<file path="src/rtl/mem_arbiter_if.sv">
// Handshake bundle between mem_arbiter, the fetch/memory pipeline stages and the unified memory.
// master: arbiter side; slave: pipeline + memory side.
interface mem_arbiter_if #(
    parameter int unsigned ADDR_W = 32,
    parameter int unsigned DATA_W = 32
);
    logic              i_req;
    logic [ADDR_W-1:0] i_addr;
    logic [DATA_W-1:0] i_rdata;
    logic              i_stall;
    logic              d_req;
    logic              d_we;
    logic [ADDR_W-1:0] d_addr;
    logic [DATA_W-1:0] d_wdata;
    logic [DATA_W-1:0] d_rdata;
    logic              d_stall;
    logic              mem_req;
    logic              mem_we;
    logic [ADDR_W-1:0] mem_addr;
    logic [DATA_W-1:0] mem_wdata;
    logic [DATA_W-1:0] mem_rdata;
    logic              mem_ready;
    logic              err;

    modport master (
        input  i_req, i_addr, d_req, d_we, d_addr, d_wdata, mem_rdata, mem_ready,
        output i_rdata, i_stall, d_rdata, d_stall, mem_req, mem_we, mem_addr, mem_wdata, err
    );

    modport slave (
        output i_req, i_addr, d_req, d_we, d_addr, d_wdata, mem_rdata, mem_ready,
        input  i_rdata, i_stall, d_rdata, d_stall, mem_req, mem_we, mem_addr, mem_wdata, err
    );
endinterface

</file>
<file path="src/rtl/mem_arbiter.sv">
// Arbitrates the single-ported unified memory between fetch and memory stages, with timeout guard.
// Define MEM_ARB_RR_EN for round-robin tie-breaking; default is fixed data-over-instruction priority.
module mem_arbiter #(
    parameter int unsigned ADDR_W  = 32,
    parameter int unsigned DATA_W  = 32,
    parameter int unsigned TIMEOUT = 255
) (
    input  logic          clk,
    input  logic          rst,
    mem_arbiter_if.master bus
);
    typedef enum logic [2:0] {IDLE, BUSY_I, BUSY_D, RESP_I, RESP_D} state_t;

    state_t     state;
    logic [7:0] wait_cnt;
    logic       timeout_hit;
    logic       pick_d;

    // wait_cnt counts completed BUSY cycles, so the TIMEOUT-th cycle sees TIMEOUT-1
    assign timeout_hit = (wait_cnt == 8'(TIMEOUT - 1));

`ifdef MEM_ARB_RR_EN
    logic last_d;
    assign pick_d = bus.d_req & (~bus.i_req | ~last_d);

    always_ff @(posedge clk or posedge rst) begin
        if (rst) begin
            last_d <= 1'b0;
        end else if (state == IDLE) begin
            if (pick_d)          last_d <= 1'b1;
            else if (bus.i_req)  last_d <= 1'b0;
        end
    end
`else
    assign pick_d = bus.d_req;
`endif

    assign bus.i_stall = bus.i_req & (state != RESP_I);
    assign bus.d_stall = bus.d_req & (state != RESP_D);

    always_ff @(posedge clk or posedge rst) begin
        if (rst) begin
            state         <= IDLE;
            wait_cnt      <= '0;
            bus.mem_req   <= 1'b0;
            bus.mem_we    <= 1'b0;
            bus.mem_addr  <= '0;
            bus.mem_wdata <= '0;
            bus.i_rdata   <= '0;
            bus.d_rdata   <= '0;
            bus.err       <= 1'b0;
        end else begin
            case (state)
                IDLE: begin
                    if (pick_d) begin
                        state         <= BUSY_D;
                        bus.mem_req   <= 1'b1;
                        bus.mem_we    <= bus.d_we;
                        bus.mem_addr  <= bus.d_addr;
                        bus.mem_wdata <= bus.d_wdata;
                    end else if (bus.i_req) begin
                        state         <= BUSY_I;
                        bus.mem_req   <= 1'b1;
                        bus.mem_we    <= 1'b0;
                        bus.mem_addr  <= bus.i_addr;
                        bus.mem_wdata <= '0;
                    end
                end
                BUSY_I, BUSY_D: begin
                    if (bus.mem_ready || timeout_hit) begin
                        // A timed-out read returns zero; stores never touch d_rdata
                        if (state == BUSY_I)
                            bus.i_rdata <= bus.mem_ready ? bus.mem_rdata : '0;
                        else if (!bus.mem_we)
                            bus.d_rdata <= bus.mem_ready ? bus.mem_rdata : '0;
                        if (!bus.mem_ready)
                            bus.err <= 1'b1;
                        state         <= (state == BUSY_I) ? RESP_I : RESP_D;
                        bus.mem_req   <= 1'b0;
                        bus.mem_we    <= 1'b0;
                        bus.mem_addr  <= '0;
                        bus.mem_wdata <= '0;
                    end else begin
                        wait_cnt <= wait_cnt + 8'd1;
                    end
                end
                RESP_I, RESP_D: begin
                    state    <= IDLE;
                    wait_cnt <= '0;
                end
                default: state <= IDLE;
            endcase
        end
    end
endmodule

</file>
<file path="src/flat_wrapper.sv">
// flat-port wrapper written by rule: the top's interface ports become plain ports
module mem_arbiter_flat 
#(
    parameter int unsigned ADDR_W  = 32,
    parameter int unsigned DATA_W  = 32,
    parameter int unsigned TIMEOUT = 255
)
  (clk, rst, bus_i_req, bus_i_addr, bus_d_req, bus_d_we, bus_d_addr, bus_d_wdata, bus_mem_rdata, bus_mem_ready, bus_i_rdata, bus_i_stall, bus_d_rdata, bus_d_stall, bus_mem_req, bus_mem_we, bus_mem_addr, bus_mem_wdata, bus_err);
  mem_arbiter_if #(.ADDR_W(ADDR_W), .DATA_W(DATA_W)) bus_i ();
  input  logic clk;
  input  logic rst;
  input wire logic [$bits(bus_i.i_req)-1:0] bus_i_req;
  input wire logic [$bits(bus_i.i_addr)-1:0] bus_i_addr;
  input wire logic [$bits(bus_i.d_req)-1:0] bus_d_req;
  input wire logic [$bits(bus_i.d_we)-1:0] bus_d_we;
  input wire logic [$bits(bus_i.d_addr)-1:0] bus_d_addr;
  input wire logic [$bits(bus_i.d_wdata)-1:0] bus_d_wdata;
  input wire logic [$bits(bus_i.mem_rdata)-1:0] bus_mem_rdata;
  input wire logic [$bits(bus_i.mem_ready)-1:0] bus_mem_ready;
  output wire logic [$bits(bus_i.i_rdata)-1:0] bus_i_rdata;
  output wire logic [$bits(bus_i.i_stall)-1:0] bus_i_stall;
  output wire logic [$bits(bus_i.d_rdata)-1:0] bus_d_rdata;
  output wire logic [$bits(bus_i.d_stall)-1:0] bus_d_stall;
  output wire logic [$bits(bus_i.mem_req)-1:0] bus_mem_req;
  output wire logic [$bits(bus_i.mem_we)-1:0] bus_mem_we;
  output wire logic [$bits(bus_i.mem_addr)-1:0] bus_mem_addr;
  output wire logic [$bits(bus_i.mem_wdata)-1:0] bus_mem_wdata;
  output wire logic [$bits(bus_i.err)-1:0] bus_err;
  assign bus_i.i_req = bus_i_req;
  assign bus_i.i_addr = bus_i_addr;
  assign bus_i.d_req = bus_d_req;
  assign bus_i.d_we = bus_d_we;
  assign bus_i.d_addr = bus_d_addr;
  assign bus_i.d_wdata = bus_d_wdata;
  assign bus_i.mem_rdata = bus_mem_rdata;
  assign bus_i.mem_ready = bus_mem_ready;
  assign bus_i_rdata = bus_i.i_rdata;
  assign bus_i_stall = bus_i.i_stall;
  assign bus_d_rdata = bus_i.d_rdata;
  assign bus_d_stall = bus_i.d_stall;
  assign bus_mem_req = bus_i.mem_req;
  assign bus_mem_we = bus_i.mem_we;
  assign bus_mem_addr = bus_i.mem_addr;
  assign bus_mem_wdata = bus_i.mem_wdata;
  assign bus_err = bus_i.err;
  mem_arbiter #(.ADDR_W(ADDR_W), .DATA_W(DATA_W), .TIMEOUT(TIMEOUT)) u_core (.clk(clk), .rst(rst), .bus(bus_i));
endmodule
</file>
<file path="config.mk">
export PLATFORM = asap7
export DESIGN_NAME = mem_arbiter_flat
export DESIGN_NICKNAME = d
export VERILOG_FILES = /design/src/rtl/mem_arbiter_if.sv /design/src/rtl/mem_arbiter.sv /design/src/flat_wrapper.sv
export SDC_FILE = /design/constraint.sdc
export NUM_CORES = 1
export LEC_CHECK = 0
export BUFFER_PORTS_ARGS = -buffer_cell BUFx2_ASAP7_75t_R
export CORE_UTILIZATION = 35
export CORNER = WC
export CTS_CLUSTER_DIAMETER = 25
export DETAILED_ROUTE_END_ITERATION = 10
export PLACE_DENSITY = 0.71
export SYNTH_ARGS = -nofsm -noshare
export SYNTH_HDL_FRONTEND = slang
export SYNTH_SLANG_ARGS = --single-unit
</file>
<file path="constraint.sdc">
# times in ps, capacitances in fF
create_clock -name clk -period 1175 [get_ports clk]
set_input_delay 117.5 -clock clk [delete_from_list [all_inputs] [get_ports clk]]
set_output_delay 117.5 -clock clk [all_outputs]
set_load 5 [all_outputs]
</file>
<file path="asap7_excerpts/config.mk">
# Some lines of asap7/config.mk
# A value set with ?= is a default, which the design's own settings replace.
export DONT_USE_CELLS          = *x1p*_ASAP7* *xp*_ASAP7*
export DONT_USE_CELLS          += SDF* ICG*
export IO_PLACER_H             ?= M4
export IO_PLACER_V             ?= M5
export MIN_ROUTING_LAYER       ?= M2
export MIN_CLK_ROUTING_LAYER   ?= M4
export MAX_ROUTING_LAYER       ?= M7
</file>
<file path="asap7_excerpts/tech.lef">
# Some lines of asap7/lef/asap7_tech_1x_201209.lef
LAYER M2
  TYPE ROUTING ;
  DIRECTION HORIZONTAL ;
  WIDTH 0.018 ;
  PITCH 0.045 0.036 ;
END M2
LAYER M3
  TYPE ROUTING ;
  DIRECTION VERTICAL ;
  PITCH 0.036 ;
  WIDTH 0.018 ;
END M3
LAYER M4
  TYPE ROUTING ;
  DIRECTION HORIZONTAL ;
  PITCH 0.048 ;
  WIDTH 0.024 ;
END M4
LAYER M5
  TYPE ROUTING ;
  DIRECTION VERTICAL ;
  PITCH 0.048 ;
  WIDTH 0.024 ;
END M5
LAYER M6
  TYPE ROUTING ;
  DIRECTION HORIZONTAL ;
  PITCH 0.064 ;
  WIDTH 0.032 ;
END M6
LAYER M7
  TYPE ROUTING ;
  DIRECTION VERTICAL ;
  PITCH 0.064 ;
  WIDTH 0.032 ;
  TYPE ROUTING ;
  DIRECTION VERTICAL ;
END M7
# Some lines of asap7/lef/asap7sc7p5t_28_R_1x_220121a.lef
SITE asap7sc7p5t
  CLASS CORE ;
  SIZE 0.054 BY 0.270 ;
END asap7sc7p5t
</file>
<file path="asap7_excerpts/setRC.tcl">
# Some lines of asap7/setRC.tcl
# kohm/um and fF/um, for estimates until the routed wires are extracted.
set_layer_rc -layer M2 -resistance 4.62311E-02 -capacitance 1.84542E-01
set_layer_rc -layer M3 -resistance 3.63251E-02 -capacitance 1.53955E-01
set_layer_rc -layer M4 -resistance 2.03083E-02 -capacitance 1.89434E-01
set_layer_rc -layer M5 -resistance 1.93005E-02 -capacitance 1.71593E-01
set_layer_rc -layer M6 -resistance 1.18619E-02 -capacitance 1.76146E-01
set_layer_rc -layer M7 -resistance 1.25311E-02 -capacitance 1.47030E-01
set_wire_rc -signal -resistance 3.23151E-02 -capacitance 1.73323E-01
set_wire_rc -clock -resistance 5.13971E-02 -capacitance 1.44549E-01
</file>
<file path="asap7_excerpts/cells.lib">
/* Excerpt of the cell library that the flow read, with its values unchanged. Cells: for some kinds
   of gate, the type with the most total area after synthesis of the first run. Some cells of the
   worst setup path after synthesis of the first run are included. Some of that path's arcs have
   their delay table, in full. The other tables are samples, cut to their first index points. Units
   and nominal conditions, the same in each file, are given once. Other cells, attributes and tables
   are omitted. */
/* asap7/lib/NLDM/asap7sc7p5t_AO_RVT_SS_nldm_211120.lib.gz */
library (asap7sc7p5t_AO_RVT_SS_nldm_211120) {
  delay_model : table_lookup;
  capacitive_load_unit (1,ff);
  leakage_power_unit : "1pW";
  time_unit : "1ps";
  voltage_unit : "1V";
  nom_temperature : 100;
  nom_voltage : 0.63;
  operating_conditions (PVT_0P63V_100C) {
    process : 1;
    temperature : 100;
    voltage : 0.63;
  }
  lu_table_template (delay_template_7x7_x1) {
    variable_1 : input_net_transition;
    variable_2 : total_output_net_capacitance;
  }
  power_lut_template (power_template_7x7_x1) {
    variable_1 : input_transition_time;
    variable_2 : total_output_net_capacitance;
  }
  cell (AO21x2_ASAP7_75t_R) {
    area : 0.10206;
    pin (Y) {
      direction : output;
      function : "(A1 * A2) + (B)";
      max_capacitance : 92.16;
      timing () {
        related_pin : "A2";
        timing_sense : positive_unate;
        timing_type : combinational;
        cell_fall (delay_template_7x7_x1) {
          index_1 ("5, 10, 20, 40, 80, 160, 320");
          index_2 ("1.44, 2.88, 5.76, 11.52, 23.04, 46.08, 92.16");
          values ( \
            "35.9071, 41.2152, 49.8798, 64.9402, 93.3425, 149.257, 260.735", \
            "37.0867, 42.363, 51.0539, 66.1512, 94.5605, 150.478, 261.962", \
            "39.8211, 45.1128, 53.8023, 68.9025, 97.3219, 153.264, 264.739", \
            "46.0266, 51.2929, 59.7023, 74.8149, 103.233, 159.147, 270.616", \
            "56.3275, 61.8239, 70.7593, 85.997, 114.443, 170.334, 281.724", \
            "69.9629, 75.7756, 84.945, 100.581, 129.29, 184.88, 296.28", \
            "88.2175, 94.5976, 104.189, 120.233, 149.037, 205.232, 317.19" \
          );
        }
      }
    }
    pin (A1) {
      direction : input;
      capacitance : 0.514953;
    }
    pin (A2) {
      direction : input;
      capacitance : 0.529686;
    }
    pin (B) {
      direction : input;
      capacitance : 0.530288;
    }
  }
  cell (AO32x1_ASAP7_75t_R) {
    area : 0.11664;
    leakage_power () {
      value : 1602.66;
    }
    pin (Y) {
      direction : output;
      function : "(A1 * A2 * A3) + (B1 * B2)";
      max_capacitance : 46.08;
      internal_power () {
        related_pin : "B2";
        when : "(!A1 * !A2 * !A3 * B1)";
        rise_power (power_template_7x7_x1) {
          index_1 ("5, 10");
          index_2 ("0.72, 1.44, 2.88");
          values ( \
            "0.0830788, 0.0856423, 0.0881817", \
            "0.0816627, 0.0843329, 0.0868933" \
          );
        }
      }
    }
    pin (A1) {
      direction : input;
      capacitance : 0.466978;
    }
    pin (A2) {
      direction : input;
      capacitance : 0.382854;
    }
    pin (A3) {
      direction : input;
      capacitance : 0.431154;
    }
    pin (B1) {
      direction : input;
      capacitance : 0.415392;
    }
    pin (B2) {
      direction : input;
      capacitance : 0.373094;
    }
  }
}
/* asap7/lib/NLDM/asap7sc7p5t_INVBUF_RVT_SS_nldm_220122.lib.gz */
library (asap7sc7p5t_INVBUF_RVT_SS_nldm_211120) {
  lu_table_template (delay_template_7x7_x1) {
    variable_1 : input_net_transition;
    variable_2 : total_output_net_capacitance;
  }
  cell (BUFx2_ASAP7_75t_R) {
    area : 0.0729;
    leakage_power () {
      value : 1885.9;
    }
    pin (Y) {
      direction : output;
      function : "A";
      max_capacitance : 92.16;
    }
    pin (A) {
      direction : input;
      capacitance : 0.5065;
    }
  }
  cell (BUFx6f_ASAP7_75t_R) {
    area : 0.1458;
    pin (Y) {
      direction : output;
      function : "A";
      max_capacitance : 184.32;
      timing () {
        related_pin : "A";
        timing_sense : positive_unate;
        timing_type : combinational;
        cell_fall (delay_template_7x7_x1) {
          index_1 ("5, 10, 20, 40, 80, 160, 320");
          index_2 ("2.88, 5.76, 11.52, 23.04, 46.08, 92.16, 184.32");
          values ( \
            "23.4347, 26.8166, 32.4494, 42.4492, 61.4884, 99.0754, 174.014", \
            "25.3251, 28.6431, 34.2268, 44.2316, 63.2571, 100.827, 175.808", \
            "28.8082, 32.1925, 37.8381, 47.8333, 66.8814, 104.484, 179.415", \
            "35.6888, 39.0962, 44.7122, 54.6717, 73.7153, 111.175, 186.126", \
            "45.8207, 49.4843, 55.4354, 65.6246, 84.6795, 122.125, 197.015", \
            "59.1864, 63.2342, 69.599, 80.1976, 99.4632, 136.81, 211.456", \
            "76.2117, 80.7925, 87.8708, 99.0524, 118.571, 156.154, 230.7" \
          );
        }
      }
    }
    pin (A) {
      direction : input;
      capacitance : 1.11924;
    }
  }
}
/* asap7/lib/NLDM/asap7sc7p5t_SEQ_RVT_SS_nldm_220123.lib */
library (asap7sc7p5t_SEQ_RVT_SS_nldm_220123) {
  lu_table_template (delay_template_7x7) {
    variable_1 : input_net_transition;
    variable_2 : total_output_net_capacitance;
  }
  power_lut_template (passive_power_template_7x1) {
    variable_1 : input_transition_time;
  }
  cell (DFFASRHQNx1_ASAP7_75t_R) {
    area : 0.37908;
    leakage_power () {
      value : 4004.39;
    }
    pin (QN) {
      direction : output;
      function : "IQN";
      max_capacitance : 46.08;
      timing () {
        related_pin : "CLK";
        timing_sense : non_unate;
        timing_type : rising_edge;
        cell_fall (delay_template_7x7) {
          index_1 ("5, 10, 20, 40, 80, 160, 320");
          index_2 ("0.72, 1.44, 2.88, 5.76, 11.52, 23.04, 46.08");
          values ( \
            "80.3453, 89.6984, 103.894, 124.444, 157.11, 215.258, 327.35", \
            "82.1774, 91.5516, 105.75, 126.286, 158.988, 217.08, 329.112", \
            "85.879, 95.2297, 109.433, 129.978, 162.66, 220.817, 332.963", \
            "92.7843, 102.134, 116.347, 136.878, 169.595, 227.733, 339.94", \
            "103.8, 113.186, 127.4, 147.952, 180.674, 238.76, 350.848", \
            "119.48, 128.851, 143.06, 163.615, 196.357, 254.443, 366.515", \
            "141.763, 151.05, 165.217, 185.76, 218.484, 276.574, 388.898" \
          );
        }
      }
    }
    pin (CLK) {
      direction : input;
      capacitance : 0.433982;
      internal_power () {
        when : "(!D * !RESETN * !SETN * !QN)";
        rise_power (passive_power_template_7x1) {
          index_1 ("5, 10, 20");
          values ( \
            "0.212268, 0.210696, 0.208206" \
          );
        }
      }
    }
    pin (D) {
      direction : input;
      capacitance : 0.527811;
    }
    pin (RESETN) {
      direction : input;
      capacitance : 0.704025;
    }
    pin (SETN) {
      direction : input;
      capacitance : 1.02641;
    }
    ff (IQN,IQNN) {
      clear : "!SETN";
      clocked_on : "CLK";
      next_state : "!D";
      preset : "!RESETN";
    }
  }
}
</file>
* Word-level counts from Yosys, hierarchy flattened *
Cells that the tools add are included.

word-level totals
  register bits = 142
  latch bits = 0
  memory bits (writable) = 0
  ROM bits = 0
  input bits = 134
  output and inout bits = 133
  word-level logic and storage cells = 59
  memories kept = 0

cells by class
  $add $sub $neg = 1
  multipliers = 0
  divide/modulo/power cells = 0
  order comparisons = 0
  eq/ne operators = 10
  shift operators = 0
  mux-type cells = 22
  bitwise logic cells = 5
  reduce and logical (&&, ||, !) cells = 12

operator list
  kind                   count
  $mux W32               6
  $pmux W32 S2           2
  $pmux W8 S2            1
  $mux W3                4
  $reduce_and A3 Y1      3
  $add A8 B1 Y8 const B  1
  $eq A8 B8 Y1 const B   1
  $mux W8                1
  $eq A3 B2 Y1 const B   2
  $ne A3 B3 Y1 const B   2
  $pmux W3 S2            1
  $mux W1                5
  $pmux W1 S2            2
  $reduce_and A2 Y1      2
  $reduce_and A4 Y1      1
  $reduce_bool A2 Y1     2
  $reduce_or A2 Y1       2
  $eq A3 B1 Y1 const B   1
  $eq A3 B3 Y1 const B   1
  $logic_not A3 Y1       1
  $ne A3 B2 Y1 const B   1
  $not A1 Y1             3
  $and A1 B1 Y1          2
  $ne A2 B1 Y1 const B   1
  other kinds (2)        2

* Longest topological paths before layout *
Gate-level depths: netlist of the first run.

  word-level depth = 4
  gate-level depth with buffers = 8
  mapped depth without buffers = 4

* Worst setup path after synthesis of the first run *
Ideal clock, no wire load.

  kind = register to register
  start = register u_core.wait_cnt[2]
  end = register, netlist name u_core.bus.mem_addr[10]
  setup time = 10.9 ps
  data arrival time = 465.1 ps
  data required time = 1,164.1 ps
  slack = 699.0 ps
  stages on the path, launching flop included = 9
  path buffers = 4
  period minus slack after synthesis = 476.0 ps
  cell sequence = DFFASRHQNx1 -> OR4x1 -> OR5x1 -> BUFx6f -> AO21x2 -> BUFx12f -> BUFx12f -> AO32x1 -> BUFx3

between the ends
  word-level cells in the longest chain between the ends = 4

ends and longest elaborated chain
  item                                line               text
  from (decl)                         mem_arbiter.sv:15  logic [7:0] wait_cnt;
  from (signal assigned)              mem_arbiter.sv:84  wait_cnt <= wait_cnt + 8'd1;
  $eq A8 B8 Y1                        mem_arbiter.sv:20  assign timeout_hit = (wait_cnt == 8'(TIMEOUT - 1));
  $logic_or A1 B1 Y1                  mem_arbiter.sv:70  if (bus.mem_ready || timeout_hit) begin
  $ne A2 B1 Y1 (no source line)       --
  $reduce_and A3 Y1 (no source line)  --

No other way between the ends.
A chain may end at the register's enable or synchronous reset.

* Worst setup path after layout of the first run *
  start = register u_core.state[2]
  end = register, netlist name u_core.bus.mem_wdata[10]

between the ends
  word-level cells in the longest chain between the ends = 4
  elaborated cells between the ends (all ways) = 9
  classes of those cells = eq/ne (4); mux (1); reduce/logical (4)

ends and longest elaborated chain
  item                                                                        line               text
  from (decl)                                                                 mem_arbiter.sv:14  state_t state;
  from (signal assigned)                                                      mem_arbiter.sv:78  state <= (state == BUSY_I) ? RESP_I : RESP_D;
  $eq A3 B2 Y1 / $eq A3 B1 Y1 (equally long branches)                         mem_arbiter.sv:53  case (state)
  $reduce_or A2 Y1                                                            mem_arbiter.sv:53
  $ne A2 B1 Y1 (no source line) / $reduce_bool A2 Y1 (equally long branches)  --
  $reduce_and A3 Y1 (no source line)                                          --

Parallel ways exist; a longest one is shown, timed or not.

* Cells and area after synthesis of the first run, for the excerpt's cell types *
cells by type
  library cell      count  area (sq um)
  DFFASRHQNx1       142    53.829
  AO32x1            97     11.314
  BUFx2             107    7.800
  BUFx6f            1      0.146
  AO21x2            1      0.102
  other types (24)  406    31.420
  total             754    104.612

* Cell delays on the worst setup path before layout of the first run *
Ideal clock, no wire load.

launch
  kind = register to register
  clock arrival at the launching flip-flop = 0.0 ps

arcs
  library cell  pins       edges         input transition (ps)  fanout  load (fF)  arc delay (ps)  arrival at the output (ps)
  DFFASRHQNx1   CLK -> QN  rise -> fall  0.0                    5       3.83       108.8           108.8
  OR4x1         A -> Y     fall -> fall  69.0                   2       1.05       67.4            176.3
  OR5x1         E -> Y     fall -> fall  26.9                   1       1.12       78.7            254.9
  BUFx6f        A -> Y     fall -> fall  30.8                   7       4.49       34.4            289.4
  AO21x2        A2 -> Y    fall -> fall  15.3                   3       3.19       44.7            334.1
  BUFx12f       A -> Y     fall -> fall  26.5                   10      10.98      34.5            368.6
  BUFx12f       A -> Y     fall -> fall  17.7                   10      3.80       27.0            395.6
  AO32x1        A2 -> Y    fall -> fall  11.0                   1       0.59       42.5            438.2
  BUFx3         A -> Y     fall -> fall  17.4                   1       0.52       27.0            465.1

end of the path
  data arrival time = 465.1 ps
  data required time = 1,164.1 ps
  slack = 699.0 ps

==> out/metrics.yaml, run 1 <==
placed_design:
  dp_slack_ps: 523
  dp.cells: 1146
  hpwl_um: 1820
  io_buffer_count: 266
  gp_congestion: 0.575
cells_and_area:
  num_antenna_cells: 0
  area_growth_pct: 23.2
  stdcell_count: 1178
  ff_latch_area_um2: 53.8
  final_util_pct: 44.0
  nets: 1173
  drive_above_1_share_pct: 37.4
  fill_cells: 1500
  multiInputGateArea_um2: 31.8
setup_path:
  cp.arrival_ps: 749
  crit_top_cell: "BUFx2"
  reg2reg_from: "u_core.state[2]$_DFFE_PP0P_"
  critPathLaunch: "u_core.state[2]$_DFFE_PP0P_"
  cp.required_ps: 1264
  cp_slowest_cell: "DFFASRHQNx1"
  start_kind: "register"
  crit_fanout: 46
  critPathCaptureType: "register"
  worstPathCellList: "AND3x1 > BUFx2 > NAND2x1 > BUFx2 > AO32x1"
  crit_type: "reg -> reg"
  slowest_delay_ps: 149
drt:
  vias: 7908
  drc_errors: 0
  ant_nets: 0
  routed_via_density: 6.71
  first_pass_iters: 4
  drt_wl_total_um: 2510
  wl_per_cell_um: 2.13
  drt_iter0_markers: 301
clock_network:
  postCtsHoldBufs: 0
  numCtsBuffers: 17
  clkTransAtPathRegs_ps: 25
  postCtsSetupRepairBufs: 0
  clkSinkCount: 142
  postCtsResizedCells: 0
  cts-root-buf: "BUFx4"
  htree_levels: 4
  clkLatencyLatePin_ps: 124
  clock_path_buffers: 2
  cts_tree: "done"
timing:
  setup_tns_ps: 0
  slew_headroom_pct: 22.8
  tightest_slew_ps: 247
  max_freq_mhz: 1510
  min_period_ps: 660
  post-route-period-util_pct: 56.2
  fin_skew_ps: 8.82
  rsz0062_at_grt: "no"
  setup_viol: 0
  hold_viol: 0
  fin_ws_ps: 515
  drv_slew: 0
synthesis:
  synthCells: 754
  async_flop_share_pct: 100
  synth_area_um2: 105
  synth.top_cell.area_share_pct: 51.5
  ys_seq_area_share_pct: 51.5
  ys_seq_elements: 142
  yosys_warnings: 1
  post_synth_num_cell_types: 29
  synth_commonest_cells: "DFFASRHQNx1 (142), INVx1 (142), BUFx2 (107)"
  synth.area.top_cells: "DFFASRHQNx1 (51%), AO32x1 (11%), BUFx2 (7.5%)"
  synth_area_per_cell_um2: 0.139
  synth-main-ff-cell: "DFFASRHQNx1"
  synth_top_cell_by_area: "DFFASRHQNx1"
power_and_ir_drop:
  pwr-share-seq_pct: 31.4
  p_clk_share_pct: 18.6
  combPwrFrac_pct: 50.0
  p_sw_share_pct: 43.4
  power_density_nw_per_um2: 4590
  p_sw_uw: 256
  power.internal_uw: 333
  peakVddDrop_mv: 1.58
  p_leak_uw: 1.17
global_routing:
  grt_max_degree: 69
  grtUsagem2_pct: 16.2
  grt_util_m3_pct: 17.0
  grt_first_pass_wirelength_um: 3780
  use_m4_pct: 2.54
  grtUsageTotal_pct: 8.07
  grt_pass1_vias: 7342
  grt_overflow_total: 0
  grt_busiest_layer: "M3"
die:
  rows: 63
  die_h_um: 19.3
  dieArea_um2: 372
  dieWidth_um: 19.3
  design.portCount: 267
  start_util_pct: 35.7
  core_area_um2: 293
run:
  max-cap-violations: 0
min_path:
  hold_path_class: "in -> async"
run_status:
  status: "completed"
-- layer usage --
| layer | vias up | wire [µm] |
|---|---|---|
| M7 | - | 0 |
| M6 | 0 | 0 |
| M5 | 0 | 199 |
| M4 | 196 | 280 |
| M3 | 651 | 1250 |
| M2 | 4188 | 781 |
| M1 | 2873 | - |
-- worst paths after layout --
| check | to | slack (ps) | cells after the start |
|---|---|---|---|
| max | u_core.bus.mem_wdata[10]$_DFFE_PP0P_ | 515 | 5 |
| min | u_core.bus.i_rdata[11]$_DFFE_PP0P_ | 19 | 2 |
| min reg2reg | u_core.bus.err$_DFFE_PP0P_ | 83 | 1 |
| max reg2reg | u_core.bus.mem_wdata[10]$_DFFE_PP0P_ | 515 | 5 |
| min in group clk | u_core.bus.mem_wdata[1]$_DFFE_PP0P_ | 19 | 2 |
| max in group asynchronous | u_core.bus.i_rdata[28]$_DFFE_PP0P_ | 930 | 3 |
-- power groups by stage --
stage	combinational, µW	sequential (µW)	clock (µW)
2_1_floorplan	285	185	0
3_3_place_gp	294	187	0
3_5_place_dp	296	188	0
4_1_cts	297	186	112
5_1_grt	308	188	116
6_report	296	185	110
-- state kept, by name (all words and copies together) (netlist names) --
register              flops
u_core.bus.d_rdata       32
u_core.bus.err            1
u_core.bus.i_rdata       32
u_core.bus.mem_addr      32
u_core.bus.mem_req        1
u_core.bus.mem_wdata     32
u_core.bus.mem_we         1
u_core.state              3
u_core.wait_cnt           8
-- final cells by class --
cell class / count / area share [%]
timing repair buffer: 278 / 15.8
clock buffer: 18 / 2.67
multi-input combinational: 316 / 24.7
sequential: 142 / 41.8
tap: 126 / 2.85
inverter: 142 / 4.85
tie: 142 / 4.82
clock inverter: 14 / 2.60
-- worst max-delay path: cells and delay by family, from the launching register on --
| family | cells | cell delay, ps |
|---|---|---|
| AO/OA/AOI/OAI | 1 | 60 |
| buffers and inverters | 2 | 218 |
| flip-flops | 1 | 149 |
| AND/OR/NAND/NOR | 2 | 174 |
-- cell families after synthesis --
family	share of synthesized area, %
compound gates	18.1
xor+xnor	0.460
buf+inv	18.1
flops	51.5
other cells	0.0418
simple gates	11.8
-- metrics by stage --
| stage | total power (µW) | hold slack (ps) | cell area [µm²] |
|---|---|---|---|
| after floorplan | 470 | 77.5 | 111 |
| after global placement | 482 | 82.1 | 122 |
| after detailed placement | 484 | 84.1 | 122 |
| after CTS | 594 | 16.1 | 129 |
| after global routing | 612 | 9.35 | 129 |
| final | 591 | 18.9 | 129 |
-- cell usage in the layout, fill, tap and decap left out, types with 6 or more instances in the layout --
master and count:
NAND2x1 6, AND2x2 70, AND4x1 33, DFFASRHQNx1 142
BUFx10 16, TIEHIx1 142, AO21x1 70, AND3x1 10
AO32x1 97, BUFx2 277, INVx1 141
Note: power is estimated with default switching activity, not from simulation.
==> inputs of run 2 (changes only) <==
--- a/config.mk
+++ b/config.mk
@@ -10,7 +10,7 @@
 export CORNER = WC
 export CTS_CLUSTER_DIAMETER = 25
 export DETAILED_ROUTE_END_ITERATION = 10
-export PLACE_DENSITY = 0.71
+export PLACE_DENSITY = 0.73
 export SYNTH_ARGS = -nofsm -noshare
 export SYNTH_HDL_FRONTEND = slang
 export SYNTH_SLANG_ARGS = --single-unit
==> constraint.sdc (replaced) <==
# times in ps, capacitances in fF
create_clock -name clk -period 535 [get_ports clk]
set_input_delay 53.5 -clock clk [delete_from_list [all_inputs] [get_ports clk]]
set_output_delay 53.5 -clock clk [all_outputs]
set_load 5 [all_outputs]
==> run 2 against run 1 <==
Net effect:
- clock power grew 120%
- non-clock buffer count up 144
- register-to-register slack worse by 450 ps
- worst setup slack got worse by 470 ps
- core utilization is 3.7 points higher
- largest power group unchanged
==> out/metrics.yaml, run 2 (synthesis results as in run 1) <==
run_status:
  status: "completed"
drt:
  first_pass_iters: 4
  wl_per_cell_um: 2.09
  vias: 8785
  wl_m2_um: 862
  drt_wl_total_um: 2760
  routed_via_density: 6.65
  ant_nets: 0
  wl_m3_um: 1420
  drt_iter0_markers: 340
  wl_m4_um: 298
  drc_errors: 0
timing:
  post-route-period-util_pct: 92.0
  hold_viol: 0
  drv_slew: 0
  tightest_slew_ps: 255
  max_freq_mhz: 2030
  setup_tns_ps: 0
  min_period_ps: 492
  setup_viol: 0
  rsz0062_at_grt: "no"
  slew_headroom_pct: 20.3
  fin_skew_ps: 8.65
cells_and_area:
  area_growth_pct: 33.7
  fill_cells: 1391
  num_antenna_cells: 0
  drive_above_1_share_pct: 44.9
  final_common_cell: "BUFx2"
  final_cell_mix: "BUFx2 (413), DFFASRHQNx1 (142), TIEHIx1 (142), INVx1 (141), AO32x1 (97)"
  final_area_um2: 140
  nets: 1317
  ff_latch_area_um2: 53.8
  multiInputGateArea_um2: 31.8
setup_path:
  cp.arrival_ps: 439
  cp_slowest_cell: "DFFASRHQNx1"
  start_kind: "register"
  path_delay_family: "flip-flops"
  slowest_delay_ps: 137
  cp.required_ps: 482
  crit_fanout: 10
  worstPathCellList: "INVx1 > OR3x1 > AND2x2 > BUFx2"
  critPathBufInv: 2
  crit_type: "reg -> out"
  critPathCaptureType: "primary output"
clock_network:
  numCtsBuffers: 17
  clkTransAtPathRegs_ps: 28
  cts-root-buf: "BUFx4"
  clkLatencyLatePin_ps: 124
  htree_levels: 4
  clock_path_buffers: 2
  postCtsResizedCells: 0
  clkSinkCount: 142
  cts_tree: "done"
  postCtsSetupRepairBufs: 0
power_and_ir_drop:
  p_leak_uw: 1.32
  power_density_nw_per_um2: 9490
  peakVddDrop_mv: 3.73
global_routing:
  grt_overflow_total: 0
  grt_pass1_vias: 8410
  grtUsageTotal_pct: 8.87
  grt_first_pass_wirelength_um: 4230
  grt_max_degree: 93
die:
  die_h_um: 19.3
  design.portCount: 267
  rows: 63
  start_util_pct: 35.7
  core_area_um2: 293
  dieWidth_um: 19.3
  dieArea_um2: 372
placed_design:
  io_buffer_count: 266
  placed_cell_area_um2: 123
  gp_congestion: 0.555
  hpwl_um: 1820
min_path:
  hold_path_class: "in -> async"
run:
  max-cap-violations: 0
-- run 2: worst min-delay path, delay by kind of cell --
family / cells / cell delay (ps)
buffers and inverters: 3 / 123
-- run 2: worst paths after layout --
path	from	endpoint	slack, ps	cells after the start
min	rst	u_core.bus.d_rdata[11]$_DFFE_PP0P_	4	3
min reg2reg	u_core.bus.err$_DFFE_PP0P_	u_core.bus.err$_DFFE_PP0P_	82	1
max reg2reg	u_core.wait_cnt[3]$_DFFE_PP0P_	u_core.bus.i_rdata[17]$_DFFE_PP0P_	61	5
min in group clk	bus_mem_rdata[25]	u_core.bus.d_rdata[25]$_DFFE_PP0P_	5	4
max	u_core.state[0]$_DFFE_PP0P_	bus_d_stall	43	4
max in group asynchronous	rst	u_core.bus.mem_wdata[7]$_DFFE_PP0P_	351	4
-- run 2: cell type report --
cell class	count	area share, %
inverters	142	4.49
flip-flops and latches	142	38.5
tie cells	142	4.44
multi-input cells	316	22.7
well taps	126	2.63
clock buffers	17	2.41
repair buffers	422	22.3
clock inverters	15	2.50
-- run 2: what timing repair did --
item	CTS	global route
hold buffers	133	6
endpoints found under the setup margin	0	0
endpoints found under the hold margin	188	6
-- run 2: power by group --
group	leakage (µW)	internal, µW	switching [µW]	total [µW]
Combinational	0.904	253	421	675
Sequential	0.311	371	33.7	405
Clock	0.105	122	125	247
-- run 2: per-stage QoR --
stage,total power [µW],instances,util [%],hold slack (ps),setup slack (ps)
2_1_floorplan,1030,895,-,77.5,59.0
3_3_place_gp,1060,1151,41.9,80.9,76.8
3_5_place_dp,1070,1151,41.9,82.7,72.7
4_1_cts,1330,1316,47.6,0.102,37.8
5_1_grt,1370,1322,47.7,0.0139,21.6
6_report,1330,1322,47.7,3.51,42.7
-- run 2: layer usage --
metal	GRT usage, %	up-vias	part of all wire, %
M1	-	3161	-
M2	18.0	4673	31
M3	19.5	746	52
M4	2.44	205	11
M5	3.30	0	6.3
M6	0	0	0
M7	0	-	0
